## config.mk

```make
export PLATFORM = ihp-sg13g2
export DESIGN_NAME = serial_subtractor
export DESIGN_NICKNAME = d
export VERILOG_FILES = /design/src/rtl/serial_pkg.sv /design/src/rtl/half_subtractor.sv /design/src/rtl/serial_subtractor.sv
export SDC_FILE = /design/constraint.sdc
export NUM_CORES = 1
export LEC_CHECK = 0
export BUFFER_PORTS_ARGS = -buffer_cell sg13g2_buf_2
export CAP_MARGIN = 25
export CORE_ASPECT_RATIO = 0.6
export CORE_MARGIN = 18
export CORE_UTILIZATION = 50
export DETAILED_ROUTE_END_ITERATION = 6
export GPL_TIMING_DRIVEN = 0
export PLACE_DENSITY = 0.85
export REMOVE_ABC_BUFFERS = 1
export SLEW_MARGIN = 25
export SYNTH_ARGS = -nofsm -noshare
export SYNTH_HDL_FRONTEND = slang
export SYNTH_HIERARCHICAL = 1
export SYNTH_SLANG_ARGS = --single-unit
```

## constraint.sdc

```tcl
create_clock -name clk -period 1.95 [get_ports clk]
set_input_delay 0.0975 -clock clk [delete_from_list [all_inputs] [get_ports clk]]
set_output_delay 0.0975 -clock clk [all_outputs]
set_load 0.02 [all_outputs]
```

## src/rtl/serial_pkg.sv

```systemverilog
// Shared types for the bit-serial subtractor.
// State encoding and default operand width.
package serial_pkg;

  localparam int WIDTH_DEF = 8;

  typedef enum logic [1:0] {
    IDLE = 2'd0,
    RUN  = 2'd1,
    DONE = 2'd2
  } state_t;

endpackage

```

## src/rtl/half_subtractor.sv

```systemverilog
// One-bit half subtractor: difference and borrow out.
// Two of these plus an OR form a full subtractor bit.
module half_subtractor (
  input  logic a,
  input  logic b,
  output logic d,
  output logic bo
);

  assign d  = a ^ b;
  assign bo = ~a & b;

endmodule

```

## src/rtl/serial_subtractor.sv

```systemverilog
// Bit-serial a-b, LSB first, one bit per RUN cycle.
// Define SERIAL_SUBTRACTOR_OVF_EN to add the signed overflow output ovf.
module serial_subtractor
  import serial_pkg::*;
#(
  parameter int WIDTH = WIDTH_DEF
) (
  input  logic             clk,
  input  logic             rst,
  input  logic             start,
  input  logic [WIDTH-1:0] a,
  input  logic [WIDTH-1:0] b,
  output logic             busy,
  output logic             done,
  output logic [WIDTH-1:0] d,
  output logic             borrow
`ifdef SERIAL_SUBTRACTOR_OVF_EN
  ,
  output logic             ovf
`endif
);

  localparam int CW = (WIDTH > 1) ? $clog2(WIDTH) : 1;

  state_t           state;
  state_t           state_n;
  logic [WIDTH-1:0] a_sh;
  logic [WIDTH-1:0] b_sh;
  logic [WIDTH-2:0] res;
  logic [CW-1:0]    cnt;
  logic             bin;
  logic             d1;
  logic             bo1;
  logic             dbit;
  logic             bo2;
  logic             bout;
  logic             last;
  logic [WIDTH-1:0] nxt;

  half_subtractor u_hs1 (
    .a  (a_sh[0]),
    .b  (b_sh[0]),
    .d  (d1),
    .bo (bo1)
  );

  half_subtractor u_hs2 (
    .a  (d1),
    .b  (bin),
    .d  (dbit),
    .bo (bo2)
  );

  assign bout = bo1 | bo2;
  assign nxt  = {dbit, res};
  assign last = (cnt == CW'(WIDTH - 1));

  always_comb begin
    state_n = state;
    busy    = 1'b0;
    done    = 1'b0;
    unique case (state)
      IDLE: begin
        if (start) state_n = RUN;
      end
      RUN: begin
        busy = 1'b1;
        if (last) state_n = DONE;
      end
      DONE: begin
        done    = 1'b1;
        state_n = IDLE;
      end
      default: state_n = IDLE;
    endcase
  end

  always_ff @(posedge clk) begin
    if (rst) state <= IDLE;
    else     state <= state_n;
  end

  // res holds the WIDTH-1 low bits; the last bit goes straight into d.
  always_ff @(posedge clk) begin
    if (rst) begin
      a_sh   <= '0;
      b_sh   <= '0;
      res    <= '0;
      cnt    <= '0;
      bin    <= 1'b0;
      d      <= '0;
      borrow <= 1'b0;
`ifdef SERIAL_SUBTRACTOR_OVF_EN
      ovf    <= 1'b0;
`endif
    end else if (state == IDLE && start) begin
      a_sh <= a;
      b_sh <= b;
      bin  <= 1'b0;
      cnt  <= '0;
    end else if (state == RUN) begin
      a_sh <= a_sh >> 1;
      b_sh <= b_sh >> 1;
      bin  <= bout;
      res  <= nxt[WIDTH-1:1];
      cnt  <= cnt + CW'(1);
      if (last) begin
        d      <= nxt;
        borrow <= bout;
`ifdef SERIAL_SUBTRACTOR_OVF_EN
        // a_sh[0]/b_sh[0] are the operand sign bits on the last step.
        ovf    <= (a_sh[0] ^ b_sh[0]) & (dbit ^ a_sh[0]);
`endif
      end
    end
  end

endmodule

```

Word-level counts from Yosys, hierarchy flattened
Index checks and enable logic that the tools add are counted.
- $add $sub $neg: 1
- equal/unequal tests: 5
- multiplexer cells: 9
- bitwise gates (word level): 8
- reduce and logical (&&, ||, !) cells: 7
- operators with widths (cell ; count):
    $mux W8 ; 4
    $mux W2 ; 2
    $ne A2 B2 Y1 const B ; 2
    $pmux W2 S2 ; 1
    $reduce_and A2 Y1 ; 2
    $add A3 B1 Y3 const B ; 1
    $eq A3 B3 Y1 const B ; 1
    $not A1 Y1 ; 3
    $reduce_and A3 Y1 ; 1
    $and A1 B1 Y1 ; 2
    $eq A2 B1 Y1 const B ; 1
    $eq A2 B2 Y1 const B ; 1
    $logic_not A2 Y1 ; 1
    $mux W1 ; 2
    $reduce_bool A2 Y1 ; 1
    $reduce_or A2 Y1 ; 1
    $xor A1 B1 Y1 ; 2
    $logic_and A1 B1 Y1 ; 1
    $or A1 B1 Y1 ; 1
- flip-flop bits (word level): 38
- input port bits: 19
- output and inout bits: 11

Longest topological paths before layout
Gate-level depths: netlist of run 1.
- word-level depth: 4
- gate-level depth with buffers: 6
- depth with buffers taken out: 5

Cells and area by module
The synthesis of run 1 kept the hierarchy.
- modules (own cells, without submodules) (module ; instances ; cells an instance ; area an instance (µm²) ; seq. area each (µm²)):
    serial_subtractor ; 1 ; 187 ; 3204.2 ; 1861.6
    half_subtractor ; 2 ; 2 ; 23.6 ; 0.0

Worst setup path after synthesis of run 1
Ideal clock, no wire load.
- path type: register -> register
- from: reg state[0]
- to: reg borrow
- arrival time: 0.697 ns
- data required time: 1.825 ns
- setup slack: 1.128 ns
- stages on the path, launching flop included: 7
- path buffers: 2
- cells stage by stage: dfrbpq_1 > nand2b_1 > buf_4 > or2_1 > buf_2 > nor3_1 > nor3_1
- cells in the longest elaborated chain, start to end: 4
- RTL lines (item ; RTL line ; text):
    start: declaration ; serial_subtractor.sv:25 ; state_t state;
    start signal: assignment ; serial_subtractor.sv:80 ; else state <= state_n;
    $logic_not A2 Y1 ; serial_subtractor.sv:96 ; end else if (state == IDLE && start) begin
    $logic_and A1 B1 Y1 ; serial_subtractor.sv:96 ;
    $not A1 Y1 (no line) ; -- ;
    $reduce_and A3 Y1 (no line) * ; -- ;
    end signal: assignment ; serial_subtractor.sv:109 ; borrow <= bout;
    end: declaration ; serial_subtractor.sv:16 ; output logic borrow
Mark *: on every way between the ends. The rest lies on a longest branch, timed or not.
A chain may end at the register's enable or synchronous reset.

Final worst setup path of run 1
- from: reg state[0]
- to: out busy
- cells in the longest elaborated chain, start to end: 2
- RTL lines (item ; RTL line ; text):
    $eq A2 B1 Y1 ; serial_subtractor.sv:62 ; unique case (state)
    $mux W1 ; serial_subtractor.sv:62 ;
    end: declaration ; serial_subtractor.sv:13 ; output logic busy,
No other way between the ends.

==> results of run 1 <==
state kept, by name, indices dropped and copies added (netlist names):
name	count
state	2
d	8
cnt	3
b_sh	8
bin	1
borrow	1
res	7
a_sh	8
kinds of logic after synthesis:
logic type             synth area share
flip-flops                        0.573
XOR/XNOR                         0.0223
other                           0.00223
buffers and inverters            0.0748
AO/OA/AOI/OAI                     0.155
AND/OR/NAND/NOR                   0.174
tightest hold or removal path: stages:
cell and delay (ps):
buf_2 60, nand2_1 30, a21oi_1 50
placed cells by master, fill, tap and decap left out, types with 2 or more instances in the layout:
cell / synthesis / routed
nand3_1: 4 / 4
nor2_2: 2 / 2
buf_2: 5 / 29
xor2_1: 4 / 4
nand2b_1: 4 / 4
nor2_1: 4 / 4
buf_1: 4 / 22
a221oi_1: 14 / 14
dfrbpq_1: 38 / 38
a21oi_1: 30 / 30
nor3_1: 6 / 6
buf_4: 2 / 9
tiehi: 1 / 38
o21ai_1: 3 / 3
nor2b_1: 2 / 2
inv_1: 15 / 17
nand2_1: 46 / 46
final cells by class:
type,instances,area (um2),area share
timing repair buffer,51,423,0.107
clock buffer,9,131,0.0332
sequential,38,1860,0.473
tie,38,276,0.0701
inverter,16,92.5,0.0235
multi-input combinational,123,1140,0.290
clock inverter,2,10.9,0.00277
per-stage QoR:
stage	std cells	hold slack, ps	instance area (um2)	util
floorplan	215	150	3370	-
global placement	244	268	3630	0.579
detailed placement	266	276	3790	0.605
CTS	277	40.8	3930	0.627
global route	277	38.1	3930	0.627
finish	277	47.2	3930	0.627
cell usage after synthesis (all sizes together):
cell,number
nor2b,2
nand2,46
nand3,4
dfrbpq,38
a221oi,14
xnor2,1
nor3,6
buf,13
xor2,4
inv,16
a21oi,30
nand2b,5
tiehi,1
nor4,1
nor2,6
or2,1
o21ai,3
worst max-delay path by stage:
stage                     endpoint  slack, ps  cells past startpoint
after floorplan             cnt[2]        650                      5
after global placement      cnt[2]        330                      5
after detailed placement    cnt[2]        630                      9
after CTS                     busy        560                      7
after global routing        cnt[2]        440                      9
final                         busy        580                      7
report_power, final:
| part | internal (mW) | switching [mW] |
|---|---|---|
| Sequential | 1.09 | 0.0138 |
| Clock | 0.172 | 0.170 |
| Combinational | 0.0438 | 0.0697 |
layer usage:
layer,vias to the layer above,track usage,part of all wire
Metal1,806,-,-
Metal2,616,0.162,0.54
Metal3,27,0.0972,0.44
Metal4,0,0,0.022
Metal5,-,0,0
==> results.md, run 1 <==
* Largest stage delay on the critical path at around 230 ps
* Worst vdd ir at ~4300 uV
* Final Hold Viols at 0
* Reg clk slew, reported paths at roughly 40 ps
* Skew final at ~3.7 ps
* Least-Margin Pin Slew at between 150 and 200 ps
* Worst-Skew Late Latency at approximately 220 ps
* Crit-path leading delay family: buffers and inverters
* Tot GR Track Use at 0.0624
* Setup ws final at between 500 and 600 ps
* Register area share after synthesis at 0.573
* CP arrival at approximately 1300 ps
* # DRC at 0
* CTS tree: built
* Clock Tree Root: buf_4
* Initial DRC count at 96
* Post-route ant nets at 0
* Vias at 1,449
* Pins Over Slew Limit at 0
* Static leakage at 162 nW
* Worst hold-check path type: input port to flip-flop
* Hold Path Stages at 3
* # fillers at 341
* Post-CTS Setup Bufs at 0
* Post-synth top area share at 0.573
* Initial antenna violation count at 0
* Post-synth cell types at 23
* Max-fanout violation count at 0
* Flop-to-flop setup slack at 620 ps
* Critical Path RT at 1850 ps
* Layout area overhead at 21.0%
* Routed wire per std cell at 20.5 um
* CP max stage cell: dfrbpq_1
* Max clock buf depth at 2
* First-pass GRT wire length at a little over 9000 um
* Relative slew slack at 0.924
* Top post-synthesis cells by area: dfrbpq_1 57%, nand2_1 10%, a21oi_1 8.4%
* Overall routed net length at 5680 um
* Layout cell share with drive strength beyond 1 at 0.152
* Final setup violation count at 0
* Clk sink count at 38
* Maximum clock frequency at ~730 MHz
* Synth Register Bits at 38
* Largest net degree at the start of global routing at 9
* GPL Wtd Cong at 0.471
* Vias in the first global route at 1,580
* Pre-CTS WS at 631 ps
* Metal4 WL post-DR at 125 um
* Core ar. at ~6300 um2
* Initial Util at 0.519
* Row count at 16
* Synth area leader: dfrbpq_1
* Max_cap viols at 0
* CP Launch Type: flip-flop
* NumNets Final at between 200 and 300
* Synth Instances at 191
* Setup tns final at 0 ps
* Synth Area per Inst at ~17 um2
* Hold Startpoint: a[7]
* Reg2Reg Depth at 9
* Detailed placement HPWL at 4510 um
* DR pass1 iterations at 4
* Die area at 13,800 um2
* Inserted Clock Buffers at 9
* Fin crit share at 0.702
* GRT Residual Overflow at 0
* Unrepaired setup endpoints after global routing: no
* Post_cts resized at 0
* H-tree Lvls at 3
* Hold EP: a_sh[7]
* Pwr dens at 398 nW/um2
* Setup CP Type: flip-flop to output pin
* Via density at between 5 and 6
* WP buf/inv at 6
* Origin of the critical flop-to-flop path: state[0]
* Run status: finished, final reports clean
* # IOs at 30
* CTS Hold Buffers Added at 0
* Final min period at roughly 1400 ps
* Tapcells at 0
* Synth warn at 5
* Die width at ~140 um
* Antenna diode count at 0
* Worst reg2reg endpoint: cnt[2]
* Cells along the critical path: nand2b_1, buf_1, buf_1, inv_4, buf_1, buf_1, buf_2
* CP startpoint: state[0]
* Crit. End Element: output pin
* Metal2 Wirelength at about 3100 um
* Post-Syn Area at around 3300 um2
* CP most frequent cell: buf_1
* Port bufs at 29
* Routed wl Metal3 at 2510 um
* Crit path max fanout at 8
* Final Total Pwr at between 1.5 and 2 mW
* Die Y at ~100 um
No activity file was read; power rests on OpenSTA's default activity.
==> inputs of run 2 (changes only) <==
PLACE_DENSITY = 0.88   (was 0.85)
clock period = 1.1 ns   (was 1.95 ns; I/O delays follow)
==> run 2 against run 1 <==
Critical path depth decreased by 1. Combinational power is 110% higher. Final area grew 4.8%. Die area unchanged. Power grew 80%. Worst setup slack got worse by 550 ps. Flip-flop and latch count unchanged. First-iteration DRC count increased by 10%. Clock power is 78% higher. Via count up 9.2%. Final cell count grew 1.8%.
==> results.md, run 2 (synthesis gave the netlist of run 1 again) <==
* Pins Over Slew Limit at 0 (unchanged)
* # IOs at 30 (unchanged)
* Layout cell share with drive strength beyond 1 at 0.202 (was 0.152)
* Routed wl Metal3 at 2520 um (was 2510 um)
* Area of the multi-input gates at 1150 um2 (was 1140 um2)
* Maximum clock frequency at ~930 MHz
* Max clock buf depth at 2 (unchanged)
* Regs by FF count: a_sh x8, b_sh x8, d x8 (unchanged)
* Detailed placement HPWL at 4590 um (was 4510 um)
* Tapcells at 0 (unchanged)
* Origin of the critical flop-to-flop path: state[0] (unchanged)
* # fillers at 298 (was 341)
* Initial Util at 0.519 (unchanged)
* CP arrival at 1140 ps (was 1270 ps)
* Pwr dens at 682 nW/um2 (was 398 nW/um2)
* Final Util at 0.658 (was 0.627)
* Inserted Clock Buffers at 9 (unchanged)
* Final setup violation count at 0 (unchanged)
* Worst reg2reg endpoint: b_sh[6] (was cnt[2])
* NumNets Final at 301 (was 296)
* Final Hold Viols at 0 (unchanged)
* Worst Setup EP: b_sh[6] (was busy)
* CP Launch Type: flip-flop (unchanged)
* Die Y at 98.5 um (unchanged)
* Routed wire per std cell at 22.0 um (was 20.5 um)
* CTS tree: built (unchanged)
* Final Instance Area at 4120 um2 (was 3930 um2)
* Worst hold-check path type: input port to flip-flop (unchanged)
* Vias at 1,583 (was 1,449)
* Crit. End Element: flip-flop (was output pin)
* Run status: finished, final reports clean (unchanged)
* DR pass1 iterations at 4 (unchanged)
* Initial antenna violation count at 0 (unchanged)
* Metal2 Wirelength at 3340 um (was 3050 um)
* Final min period at ~1100 ps
* Worst vdd ir at 10,200 uV (was 4270 uV)
* Max-fanout violation count at 0 (unchanged)
* Metal4 WL post-DR at 356 um (was 125 um)
* Skew final at 3.43 ps (was 3.67 ps)
* Crit path max fanout at 8 (unchanged)
* Port bufs at 29 (unchanged)
* Post-placement cell area at 3790 um2 (unchanged)
* Critical Path RT at 1170 ps (was 1850 ps)
* Post-route ant nets at 0 (unchanged)
* Overall routed net length at 6220 um (was 5680 um)
* Final Total Pwr at 2.81 mW (was 1.56 mW)
* Post-route insts no fill at 282 (was 277)
* Via density at 5.61 (was 5.23)
* CP startpoint: state[0] (unchanged)
* Row count at 16 (unchanged)
* Vias in the first global route at 1,529 (was 1,580)
* Most frequent cells in the layout: 46 x nand2_1, 38 x tiehi, 37 x dfrbpq_1, 31 x buf_2, 30 x a21oi_1 (was 46 x nand2_1, 38 x dfrbpq_1, 38 x tiehi, 30 x a21oi_1, 29 x buf_2)
* Setup CP Type: flip-flop to flip-flop (was flip-flop to output pin)
* Clock Tree Root: buf_4 (unchanged)
* Reg clk slew, reported paths at 40 ps (about the same)
* H-tree Lvls at 3 (unchanged)
* Static leakage at 159 nW (was 162 nW)
* First-pass GRT wire length at 9610 um (was 9340 um)
* Tot GR Track Use at 0.0633 (was 0.0624)
* Setup tns final at 0 ps (unchanged)
* DP Cell Count at 266 (unchanged)
* # DRC at 0 (unchanged)
* Initial DRC count at 106 (was 96)
* Largest net degree at the start of global routing at 9 (unchanged)
* Die area at 13,800 um2 (unchanged)
* Layout area overhead at 26.8% (was 21.0%)
* Die width at 140 um (unchanged)
* FF+latch area at 1860 um2 (about the same)
* Least-Margin Pin Slew at 174 ps (was 190 ps)
* Fin crit share at 0.973
* GRT Residual Overflow at 0 (unchanged)
* Worst-Skew Late Latency at 220 ps (about the same)
* Most common cell after layout, fill and taps aside: nand2_1 (unchanged)
* Reg2Reg Depth at 6 (was 9)
* GPL Wtd Cong at 0.453 (was 0.471)
* Unrepaired setup endpoints after global routing: yes (was no)
* Antenna diode count at 0 (unchanged)
* Relative slew slack at 0.931 (was 0.924)
* Max layer used: Metal4 (unchanged)
* Core ar. at 6270 um2 (unchanged)
* Clk sink count at 38 (unchanged)
* Max_cap viols at 0 (unchanged)
* Flop-to-flop setup slack at 30 ps (was 620 ps)
run 2: cell count changes in the layout (fill, tap and decap cells not counted), moves of 2 or more:
cell,before,now
buf_1,22,11
buf_4,9,16
dlygate4sd3_1,0,4
buf_8,0,3
buf_2,29,31
run 2: per-stage QoR:
| step | hold WS (ps) | setup slack [ps] |
|---|---|---|
| finish | 14.7 | 29.2 |
| global route | 7.02 | -33.1 |
| CTS | 0.525 | -21.8 |
| detailed placement | 233 | -165 |
| global placement | 228 | -509 |
| floorplan | 108 | -202 |
run 2: worst min path at each step:
stage	cells after the start	startpoint	slack [ps]	endpoint
3_3_place_gp	3	a[7]	230	a_sh[7]
4_1_cts	3	a[7]	0.5	a_sh[7]
6_report	3	a[5]	10	a_sh[5]
5_1_grt	3	a[5]	7	a_sh[5]
2_1_floorplan	1	rst	110	a_sh[7]
3_5_place_dp	3	b[7]	230	b_sh[7]
run 2: worst max-delay path, stage by stage (launching register included):
cell,delay [ps]
dfrbpq_2,220
nand2b_2,150
nor2_2,100
buf_4,140
buf_2,120
a21oi_1,50
a221oi_1,150
run 2: repair_timing:
item                                   CTS  global route
setup buffers                            0             3
pin swaps                                0             1
setup endpoints to repair               34            19
hold buffers                             1             3
endpoints found under the hold margin    1             3
gates resized for setup                 17            10
run 2: layer usage:
layer / vias to the layer above / global-route usage
Metal1: 821 / -
Metal2: 713 / 0.174
Metal3: 49 / 0.0919
Metal4: 0 / 0
Metal5: - / 0
run 2: cell type report:
type	instances	share of cell area
Sequential cell	38	0.452
Multi-Input combinational cell	123	0.279
Tie cell	38	0.0669
Timing Repair Buffer	56	0.145
Inverter	16	0.0224
Clock buffer	9	0.0317
Clock inverter	2	0.00264
run 2: power breakdown:
part	switching, mW	internal (mW)	total, mW
Combinational	0.131	0.106	0.237
Sequential	0.0264	1.94	1.97
Clock	0.304	0.305	0.610
Total	0.462	2.35	2.81
==> inputs of run 3 (changes only) <==
CORE_ASPECT_RATIO = unset   (was 0.6)
==> run 3 against run 2 <==
Utilization rose by 0.53 points. Non-clock buffer count is 14 higher. Clock power up 1%. Final area rose by 2.3%. Fmax grew 0.91%. Flip-flop and latch count unchanged. Final cell count rose by 5.0%. Sequential share of layout area is 0.97 points lower. Largest cell class unchanged.
==> results.md, run 3 (synthesis gave the netlist of run 1 again) <==
* Regs by FF count: a_sh x8, b_sh x8, d x8 (unchanged)
* Most common cell after layout, fill and taps aside: nand2_1 (unchanged)
* Die Y at 117 um (was 98.5 um)
* Reg clk slew, reported paths at 40 ps (about the same)
* Maximum clock frequency at 942 MHz (was 934 MHz)
* Share of power burned in registers at 0.692 (was 0.699)
* Max clock buf depth at 2 (unchanged)
* Setup ws final at 38.8 ps (was 29.2 ps)
* GPL Wtd Cong at 0.472 (was 0.453)
* Routed wire per std cell at 20.4 um (was 22.0 um)
* CP most frequent cell: buf_1
* P_int at 2.36 mW (was 2.35 mW)
* Pre-CTS WS at -320 ps (was -165 ps)
* Final Hold Viols at 0 (unchanged)
* CP Launch Type: flip-flop (unchanged)
* CP max stage cell: dfrbpq_2 (unchanged)
* Layout area overhead at 29.7% (was 26.8%)
* Hold Path Stages at 3 (unchanged)
* Final Instance Area at 4220 um2 (was 4120 um2)
* Core ar. at 6360 um2 (was 6270 um2)
* Gate power share at 0.090 (was 0.084)
* Sw Share at 0.167 (was 0.164)
* Inserted Clock Buffers at 9 (unchanged)
* Most frequent cells in the layout: 46 x nand2_1, 38 x tiehi, 36 x dfrbpq_1, 32 x buf_2, 30 x a21oi_1 (was 46 x nand2_1, 38 x tiehi, 37 x dfrbpq_1, 31 x buf_2, 30 x a21oi_1)
* Pwr dens at 673 nW/um2 (was 682 nW/um2)
* Crit. End Element: flip-flop (unchanged)
* Post-placement cell area at 3790 um2 (unchanged)
* GRT Residual Overflow at 0 (unchanged)
* Post-route ant nets at 0 (unchanged)
* CTS tree: built (unchanged)
* Detailed placement HPWL at 4320 um (was 4590 um)
* Fin crit share at 0.965 (was 0.973)
* Overall routed net length at 6030 um (was 6220 um)
* Layout cell share with drive strength beyond 1 at 0.186 (was 0.202)
* Skew final at 3.24 ps (was 3.43 ps)
* Worst hold-check path type: input port to flip-flop (unchanged)
* Initial DRC count at 90 (was 106)
* NumNets Final at 315 (was 301)
* Pins Over Slew Limit at 0 (unchanged)
* Die area at 13,600 um2 (was 13,800 um2)
* Largest net degree at the start of global routing at 9 (unchanged)
* Post-route insts no fill at 296 (was 282)
* DR pass1 iterations at 4 (unchanged)
* Setup CP Type: flip-flop to flip-flop (unchanged)
* CP arrival at 1160 ps (was 1140 ps)
* Clk sink count at 38 (unchanged)
* Largest stage delay on the critical path at 180 ps (was 220 ps)
* Final min period at 1060 ps (was 1070 ps)
* Run status: finished, final reports clean (unchanged)
* P_sw at 0.475 mW (was 0.462 mW)
* Antenna diode count at 0 (unchanged)
* Max_cap viols at 0 (unchanged)
* Die width at 117 um (was 140 um)
* Tapcells at 0 (unchanged)
* Cells along the critical path: nand2b_2, buf_1, buf_1, buf_2, or2_1, buf_8, nand2_1, a21oi_1 (was nand2b_2, nor2_2, buf_4, buf_2, a21oi_1, a221oi_1)
* First-pass GRT wire length at 9380 um (was 9610 um)
* Worst vdd ir at 4370 uV (was 10,200 uV)
* Final setup violation count at 0 (unchanged)
* Via density at 5.34 (was 5.61)
* Vias in the first global route at 1,549 (was 1,529)
* Clock Tree Root: buf_4 (unchanged)
* # IOs at 30 (unchanged)
* Reg2Reg Depth at 8 (was 6)
* Vias at 1,582 (was 1,583)
* Least-Margin Pin Slew at 179 ps (was 174 ps)
* Critical Path RT at 1200 ps (was 1170 ps)
* Tot GR Track Use at 0.0626 (was 0.0633)
* Clock power frac at 0.218 (was 0.217)
* DP Cell Count at 266 (unchanged)
* Min Hold Slack at 3.12 ps (was 14.7 ps)
* # DRC at 0 (unchanged)
* Row count at 21 (was 16)
* Static leakage at 156 nW (was 159 nW)
* Initial antenna violation count at 0 (unchanged)
* Max-fanout violation count at 0 (unchanged)
* Port bufs at 29 (unchanged)
* Worst-Skew Late Latency at 230 ps (was 220 ps)
* H-tree Lvls at 3 (unchanged)
* Initial Util at 0.511 (was 0.519)
* Relative slew slack at 0.929 (was 0.931)
* Crit path max fanout at 8 (unchanged)
run 3: cell types whose count changed in the layout (fill, tap and decap cells not counted):
cell	before	now
buf_2	31	32
dfrbpq_1	37	36
buf_8	3	5
buf_1	11	28
buf_4	16	10
dfrbpq_2	1	2
run 3: per-layer routing:
metal   wire (um)  part of all wire  up-vias  global-route usage
Metal1          -                 -      849                   -
Metal2       3340              0.55      681               0.172
Metal3       2450              0.41       50              0.0881
Metal4        237             0.039        2             0.00175
Metal5          0                 0        -                   0
run 3: path summary, 6_finish.rpt:
check | start | to | slack (ps)
hold / removal | a[2] | a_sh[2] | 3
setup reg to reg | state[1] | d[6] | 40
hold reg to reg | res[0] | d[0] | 290
setup / recovery | state[1] | d[6] | 40
run 3: what timing repair did:
item / CTS / global route
endpoints found under the hold margin: 1 / 3
setup buffers: 8 / 12
gates resized for setup: 14 / 9
endpoints found under the setup margin: 36 / 30
hold buffers: 1 / 3
pin swaps: 0 / 4
run 3: power groups by stage:
| stage | combinational (mW) | clock (mW) | sequential, mW |
|---|---|---|---|
| floorplan | 0.114 | 0 | 1.98 |
| global placement | 0.170 | 0 | 1.98 |
| detailed placement | 0.198 | 0 | 1.99 |
| CTS | 0.224 | 0.633 | 1.96 |
| global route | 0.284 | 0.686 | 1.97 |
| finish | 0.256 | 0.617 | 1.96 |
run 3: area by class of cell:
| type | count | area (um2) |
|---|---|---|
| inverter | 16 | 92.5 |
| sequential | 38 | 1870 |
| timing repair buffer | 70 | 691 |
| fill | 326 | 2140 |
| multi-input combinational | 123 | 1150 |
| clock buffer | 9 | 131 |
| clock inverter | 2 | 10.9 |
| tie | 38 | 276 |
run 3: through the flow:
| stage | TNS [ps] | utilization | power (mW) |
|---|---|---|---|
| after floorplan | -2190 | - | 2.09 |
| after global placement | -14540 | 0.571 | 2.15 |
| after detailed placement | -3390 | 0.596 | 2.18 |
| after CTS | -17.9 | 0.638 | 2.82 |
| after global routing | -47.9 | 0.663 | 2.94 |
| final | 0 | 0.663 | 2.84 |
run 3: critical path: cells and delay by family (launching register included):
kind	cells	cell delay (ps)
buf+inv	4	360
simple gates	3	320
flops	1	180
compound gates	1	70
